`src/rtl/muldiv_unit.sv`:
```
// Multi-cycle 64-bit multiply/divide unit (MUL, UMULH, UDIV, SDIV) feeding the register file write port.
// Shift-add multiply and restoring divide share one hi/lo working register pair.
module muldiv_unit #(
   parameter int WIDTH  = 64,
   parameter int ADDR_W = 5
) (
   input  logic              clk,
   input  logic              reset,
   input  logic              start,
   input  logic [1:0]        op,
   input  logic [WIDTH-1:0]  operand_a,
   input  logic [WIDTH-1:0]  operand_b,
   input  logic [ADDR_W-1:0] dest_in,
   output logic              busy,
   output logic              done,
   output logic [WIDTH-1:0]  result,
   output logic [ADDR_W-1:0] dest_out,
   output logic [1:0]        dbg_state
);

   localparam int CNT_W = $clog2(WIDTH);
   localparam logic [1:0] OP_MUL   = 2'b00;
   localparam logic [1:0] OP_UMULH = 2'b01;
   localparam logic [1:0] OP_UDIV  = 2'b10;
   localparam logic [1:0] OP_SDIV  = 2'b11;

   typedef enum logic [1:0] {IDLE = 2'd0, RUN = 2'd1, DONE = 2'd2} state_t;

   state_t              state;
   logic [1:0]          op_q;
   logic [WIDTH-1:0]    a_q, b_q, m_q, hi, lo;
   logic [ADDR_W-1:0]   dest_q;
   logic [CNT_W-1:0]    cnt;
   logic                setup_q, neg_q, div0_q;

   logic                is_div, quot_bit;
   logic [WIDTH:0]      mul_sum, rem_sh;
   logic [WIDTH-1:0]    sub, hi_n, lo_n, a_mag, b_mag, final_res;

   assign dbg_state = state;
   assign is_div    = op_q[1];

   // Magnitudes are taken in the first RUN cycle so the register-file read path stays short.
   assign a_mag = (op_q == OP_SDIV && a_q[WIDTH-1]) ? -a_q : a_q;
   assign b_mag = (op_q == OP_SDIV && b_q[WIDTH-1]) ? -b_q : b_q;

   always_comb begin
      mul_sum  = '0;
      rem_sh   = '0;
      sub      = '0;
      quot_bit = 1'b0;
      hi_n     = hi;
      lo_n     = lo;
      if (!is_div) begin
         mul_sum = {1'b0, hi} + (lo[0] ? {1'b0, m_q} : '0);
         hi_n    = mul_sum[WIDTH:1];
         lo_n    = {mul_sum[0], lo[WIDTH-1:1]};
      end else begin
         rem_sh   = {hi, lo[WIDTH-1]};
         quot_bit = (rem_sh >= {1'b0, m_q});
         sub      = rem_sh[WIDTH-1:0] - m_q;
         hi_n     = quot_bit ? sub : rem_sh[WIDTH-1:0];
         lo_n     = {lo[WIDTH-2:0], quot_bit};
      end
   end

   always_comb begin
      final_res = '0;
      case (op_q)
         OP_MUL:   final_res = lo_n;
         OP_UMULH: final_res = hi_n;
         OP_UDIV:  final_res = div0_q ? '0 : lo_n;
         default:  final_res = div0_q ? '0 : (neg_q ? -lo_n : lo_n);
      endcase
   end

   always_ff @(posedge clk or posedge reset) begin
      if (reset) begin
         state    <= IDLE;
         busy     <= 1'b0;
         done     <= 1'b0;
         result   <= '0;
         dest_out <= '0;
         op_q     <= '0;
         a_q      <= '0;
         b_q      <= '0;
         m_q      <= '0;
         hi       <= '0;
         lo       <= '0;
         dest_q   <= '0;
         cnt      <= '0;
         setup_q  <= 1'b0;
         neg_q    <= 1'b0;
         div0_q   <= 1'b0;
      end else begin
         case (state)
            IDLE: begin
               done <= 1'b0;
               if (start) begin
                  op_q    <= op;
                  a_q     <= operand_a;
                  b_q     <= operand_b;
                  dest_q  <= dest_in;
                  cnt     <= CNT_W'(WIDTH - 1);
                  setup_q <= 1'b1;
                  busy    <= 1'b1;
                  state   <= RUN;
               end
            end
            RUN: begin
               if (setup_q) begin
                  setup_q <= 1'b0;
                  hi      <= '0;
                  lo      <= is_div ? a_mag : b_q;
                  m_q     <= is_div ? b_mag : a_q;
                  neg_q   <= (op_q == OP_SDIV) && (a_q[WIDTH-1] ^ b_q[WIDTH-1]);
                  div0_q  <= (b_q == '0);
               end else begin
                  hi  <= hi_n;
                  lo  <= lo_n;
                  cnt <= cnt - 1'b1;
                  if (cnt == '0) begin
                     result   <= final_res;
                     dest_out <= dest_q;
                     done     <= 1'b1;
                     state    <= DONE;
                  end
               end
            end
            DONE: begin
               done  <= 1'b0;
               busy  <= 1'b0;
               state <= IDLE;
            end
            default: state <= IDLE;
         endcase
      end
   end

endmodule

```
`config.mk`:
```
export PLATFORM = ihp-sg13g2
export DESIGN_NAME = muldiv_unit
export DESIGN_NICKNAME = d
export VERILOG_FILES = /design/src/rtl/muldiv_unit.sv
export SDC_FILE = /design/constraint.sdc
export NUM_CORES = 2
export LEC_CHECK = 0
export ABC_AREA = 1
export ABC_CLOCK_PERIOD_IN_PS = 9190
export BUFFER_PORTS_ARGS = -buffer_cell sg13g2_buf_2
export CAP_MARGIN = 20
export CORE_ASPECT_RATIO = 1.25
export CORE_MARGIN = 20
export CORE_UTILIZATION = 55
export DETAILED_ROUTE_END_ITERATION = 8
export PLACE_DENSITY = 0.83
export SYNTH_ARGS = -nofsm -noshare
export SYNTH_HDL_FRONTEND = slang
export SYNTH_SLANG_ARGS = --single-unit
```
`constraint.sdc`:
```
create_clock -name clk -period 9.19 [get_ports clk]
set_input_delay 0.919 -clock clk [delete_from_list [all_inputs] [get_ports clk]]
set_output_delay 0.919 -clock clk [all_outputs]
set_load 0.02 [all_outputs]
```
### After elaboration in Yosys (flattened, before gate mapping)

Index checks and enable logic that the tools add are counted.

| cells by class | value |
|---|---|
| $lt $le $gt $ge | 1 |
| multiplexer cells | 27 |
| reduce and logical (&&, ||, !) cells | 19 |
| bitwise logic cells | 2 |
| eq/ne operators | 8 |
| add/sub/neg operators | 6 |

Operators with widths:

| cell | count |
|---|---|
| two-way mux 64 bit | 13 |
| negator 64 bit | 3 |
| one-hot mux 64 bit (3 select lines) | 1 |
| adder 64 x 64 -> 65 bit | 1 |
| >= comparator 65 x 64 -> 1 bit | 1 |
| logical NOT 64 bit | 1 |
| subtractor 64 bit | 1 |
| two-way mux 6 bit | 2 |
| one-hot mux 6 bit (2 select lines) | 1 |
| AND reduction 3 bit | 4 |
| AND reduction 2 bit | 4 |
| equality test 2 bit, second input constant | 3 |
| logical NOT 6 bit | 1 |
| two-way mux 2 bit | 3 |
| != test 2 bit, second input constant | 3 |
| one-hot mux 1 bit (2 select lines) | 3 |
| nonzero test 2 bit | 3 |
| subtractor 6 x 1 -> 6 bit, second input constant | 1 |
| equality test 2 x 1 -> 1 bit, second input constant | 2 |
| logical NOT 2 bit | 2 |
| one-hot mux 2 bit (2 select lines) | 1 |
| logical AND 1 bit | 3 |
| two-way mux 1 bit | 3 |
| OR reduction 2 bit | 1 |
| other kinds (2) | 2 |

| storage, ports and cells | value |
|---|---|
| output and inout bits | 73 |
| bits in registers | 409 |
| word-level logic and storage cells | 79 |

### Logic depth before layout (Yosys ltp)

| logic depth | value |
|---|---|
| depth after elaboration | 7 |
| gate-level depth with buffers | 58 |
| depth with buffers taken out | 56 |

### Worst setup path after synthesis

Ideal clock, no wire load.

| timing path | value |
|---|---|
| path type | reg-to-reg |
| start point | reg a_q[0] |
| end point | reg lo[63] |
| cell stages (with the launch flop) | 55 |
| slack | 4954 ps |
| data arrival time | 4108 ps |
| required time | 9062 ps |
| setup time | 128 ps |
| clock period less this slack | 4236 ps |
| path through | dfrbpq_1 > buf_8 > nor3_2 > nand2_2 > nor2_2 > inv_2 > nor2_2 > inv_2 > nor2_2 > nand3_1 > nor2_2 > inv_2 > nor2_2 > inv_2 > nor2_2 > nand2_2 > nor2_2 > inv_2 > (+19 left out) > nor2_2 > nand3_1 > buf_4 > nor2_2 > nand2_2 > nor2_2 > nand3_1 > buf_4 > nor3_2 > nand3_1 > buf_4 > nor2_2 > inv_2 > o21ai_1 > nand3_1 > a22oi_1 > nand2_2 > o21ai_1 |

| between the ends | value |
|---|---|
| cells in the longest elaborated chain, start to end | 4 |

Ends and longest elaborated chain:

| element | RTL line | source |
|---|---|---|
| start: declaration | 31 | `logic [WIDTH-1:0] a_q, b_q, m_q, hi, lo;` |
| start signal: assignment | 101 | `a_q <= operand_a;` |
| negator 64 bit | 44 | `assign a_mag = (op_q == OP_SDIV && a_q[WIDTH-1]) ? -a_q : a_q;` |
| two-way mux 64 bit | 44 |  |
| two-way mux 64 bit | 114 | `lo <= is_div ? a_mag : b_q;` |
| two-way mux 64 bit | 111 | `if (setup_q) begin` |
| end signal: assignment | 114 |  |
| end signal: assignment | 120 | `lo <= lo_n;` |
| end: declaration | 31 |  |

No other way between the ends.
A chain may end at the register's enable or synchronous reset.

### Worst setup path after layout

| timing path | value |
|---|---|
| start point | reg lo[63] |
| end point | reg result[59] |

| between the ends | value |
|---|---|
| cells in the longest elaborated chain, start to end | 6 |
| elaborated cells on any way between the ends | 9 |
| those cells by class | add/sub (2); order compare (1); mux (6) |

Ends and longest elaborated chain:

| element | RTL line | source |
|---|---|---|
| >= comparator 65 x 64 -> 1 bit | 60 | `quot_bit = (rem_sh >= {1'b0, m_q});` |
| two-way mux 64 bit | 54 | `if (!is_div) begin` |
| negator 64 bit | 73 | `default: final_res = div0_q ? '0 : (neg_q ? -lo_n : lo_n);` |
| two-way mux 64 bit (2 in series) | 73 |  |
| one-hot mux 64 bit (3 select lines) (*) | 69 | `case (op_q)` |
| end signal: assignment | 123 | `result <= final_res;` |
| end: declaration | 16 | `output logic [WIDTH-1:0] result,` |

Mark *: on every way between the ends. The rest lies on a longest branch, timed or not.

==> reports/summary.txt <==
RSZ-0062 raised after global routing: no
Dpl cells: 4946
Hold Crit Class: flop to flop
Core area: 0.0996 mm²
Die Y: 395 µm
Nets: 5147
Drt drc: 0
Cell accounting for the most synthesized area: dfrbpq_1
Area delta synth->final: 9.80%
Post-Synthesis Cells: 4651
Later-pin clock latency in the skew report: 0.30 ns
Sinks on Clock Net: 409
Vias in the first global route: 30600
Avg Vias per Cell: 6.52
Ys Warns: 1
CP max stage delay: 0.44 ns
Worst-case clock skew: 0.0118 ns
Post-synthesis cell area: 0.0554 mm²
Critical path capture point type: flop
Port bufs: 210
Detailed-placement wirelength estimate: 115000 µm
DR vias: 32700
Period Utilization, post-route: 63.1%
Tap Cells: 0
Final setup fails: 0
Yosys reg bits: 409
Routed wl Metal3: 65000 µm
Initial antenna violation count: 0
Clock-pin slew on the worst setup and hold paths: 0.03 ns
Outcome: finished, final reports clean
Post-Synthesis Net Count: 4789
Fraction of layout cells with a size suffix above 1: 6.68%
Remaining antenna violation count: 0
Setup bufs post-CTS: 0
CTS buffer count: 61
Die Area: 0.128 mm²
Post-CTS sizing: 0
CTS Buffer Depth: 3
Final hold vios: 0
R2r setup slk: 3.39 ns
Fmax: 172 MHz
Num ports: 211
Least-Margin Pin Slew: 0.532 ns
WP data arrival: 5.97 ns
Power per Cell Area: 180 mW/mm²
Max-cap check violation count: 0
CP Class: flop to flop
Final critical-path required period: 5.80 ns
CTS tree: built
Fin worst setup slack: 3.39 ns
Post-synthesis sequential area ratio: 36.2%
Worst VDD drop: 7470 µV
Drt first pass iters: 7
Setup TNS: 0 ns
WL per Instance: 27.8 µm
Worst Path Max Fanout: 8
Hold slack: 0.291 ns
CP Launch Type: flop
Hold-critical path depth: 2
Die Span X: 324 µm
Synth cell count leaders: nand2_1 (742), inv_1 (677), o21ai_1 (603)
Worst Setup Slack post-DPL: 3.54 ns
Fin cells: 5013
H-tree lvl count: 3
Initial Util: 55.6%
Avg Inst Size Synth: 11.9 µm²
Largest net degree at the start of global routing: 9
First-pass GRT wire length: 210000 µm
Overall routing resource usage: 13.9%
Most common cell in the netlist: nand2_1
GPL Wtd Cong: 0.603
Total power: 10.9 mW
# rows: 93
Final wirelength: 139000 µm
Slew Viols, Final: 0
GR Overflow Total: 0
Detailed Route Iter0 Violations: 2690
Hold-fix buffers at CTS: 0
Routed length on Metal4: 11500 µm
R2R cell count: 47
Critical Path Most Common Cell: nand2_1
Pins over their fanout limit: 0
Leading post-synthesis cells by cell area: dfrbpq_1 (36%), o21ai_1 (9.9%), nand2_1 (9.7%), a21oi_1 (7.4%), nor2_1 (6.7%)
N_diodes: 0
Lkg Pwr: 2720 nW
Slowest-stage cell, CP: nor3_1
Post-synth cell types: 31
Worst rel slew slack: 78.8%
Root Driver: buf_16
Metal2 WL: 62000 µm
CP required: 9.36 ns
Yosys top cell area share: 36.2%
Synth Flop Type: dfrbpq_1
layer usage:
metal	part of all wire (%)	GRT usage, %	vias to the layer above
Metal5	0.43	0	-
Metal4	8.3	0.707	58
Metal3	47	23.5	1762
Metal2	45	32.2	14700
Metal1	-	-	16200
layout by cell type, fill, tap and decap left out, types with 17 or more instances in the layout:
| master | instances |
|---|---|
| and3_1 | 26 |
| buf_16 | 66 |
| a22oi_1 | 127 |
| nor2_1 | 510 |
| nor3_1 | 103 |
| buf_1 | 370 |
| dfrbpq_1 | 409 |
| nor2_2 | 26 |
| nand2_1 | 742 |
| xnor2_1 | 145 |
| a21o_1 | 20 |
| nor2b_1 | 25 |
| nand3b_1 | 32 |
| nand3_1 | 221 |
| inv_1 | 678 |
| a21oi_1 | 449 |
| o21ai_1 | 603 |
| nand2b_1 | 67 |
| nand4_1 | 17 |
| mux2_1 | 29 |
| and2_1 | 37 |
| buf_2 | 210 |
| a221oi_1 | 45 |
state kept, by name (all words and copies together) (netlist names), 2 cells and up:
| signal | count |
|---|---|
| m_q | 64 |
| hi | 64 |
| cnt | 6 |
| result | 64 |
| dest_q | 5 |
| lo | 64 |
| dbg_state | 2 |
| op_q | 2 |
| b_q | 64 |
| a_q | 64 |
| dest_out | 5 |
power by group:
group / switching, mW / internal, mW / total [mW]
Clock: 0.541 / 1.04 / 1.59
Sequential: 0.457 / 3.58 / 4.04
Combinational: 3.56 / 1.75 / 5.31
layout make-up:
| class | count | area, µm² |
|---|---|---|
| clock buffers | 66 | 2990 |
| repair buffers | 580 | 4590 |
| clock inverters | 1 | 5.44 |
| flip-flops and latches | 409 | 20000 |
| fillers | 5477 | 38800 |
| inverters | 691 | 3790 |
| multi-input cells | 3266 | 29400 |
worst max-delay path: cells and delay by family (launching register included):
kind	cells	cell delay, ns
buf+inv	1	0.08
simple gates	42	4.72
compound gates	3	0.60
xor+xnor	1	0.08
flops	1	0.19
per-stage QoR:
| step | area (µm²) | utilization (%) |
|---|---|---|
| global placement | 57800 | 58.0 |
| detailed placement | 57800 | 58.0 |
| floorplan | 55400 | - |
| finish | 60800 | 61.1 |
| CTS | 60800 | 61.1 |
| global route | 60800 | 61.1 |
cell families after synthesis:
kind of cell	Yosys count	synth area share (%)
simple gates	1841	26.7
compound gates	1244	21.4
buf+inv	976	10.8
flops	409	36.2
xor+xnor	152	3.99
mux	29	0.951
path summary, 6_finish.rpt:
check                           from          to
min                        result[0]   result[0]
max                           lo[63]  result[59]
max in group asynchronous      reset  result[30]
max reg2reg                   lo[63]  result[59]
min in group asynchronous      reset     b_q[54]
min reg2reg                result[0]   result[0]
(Power assumes the default switching activity.)
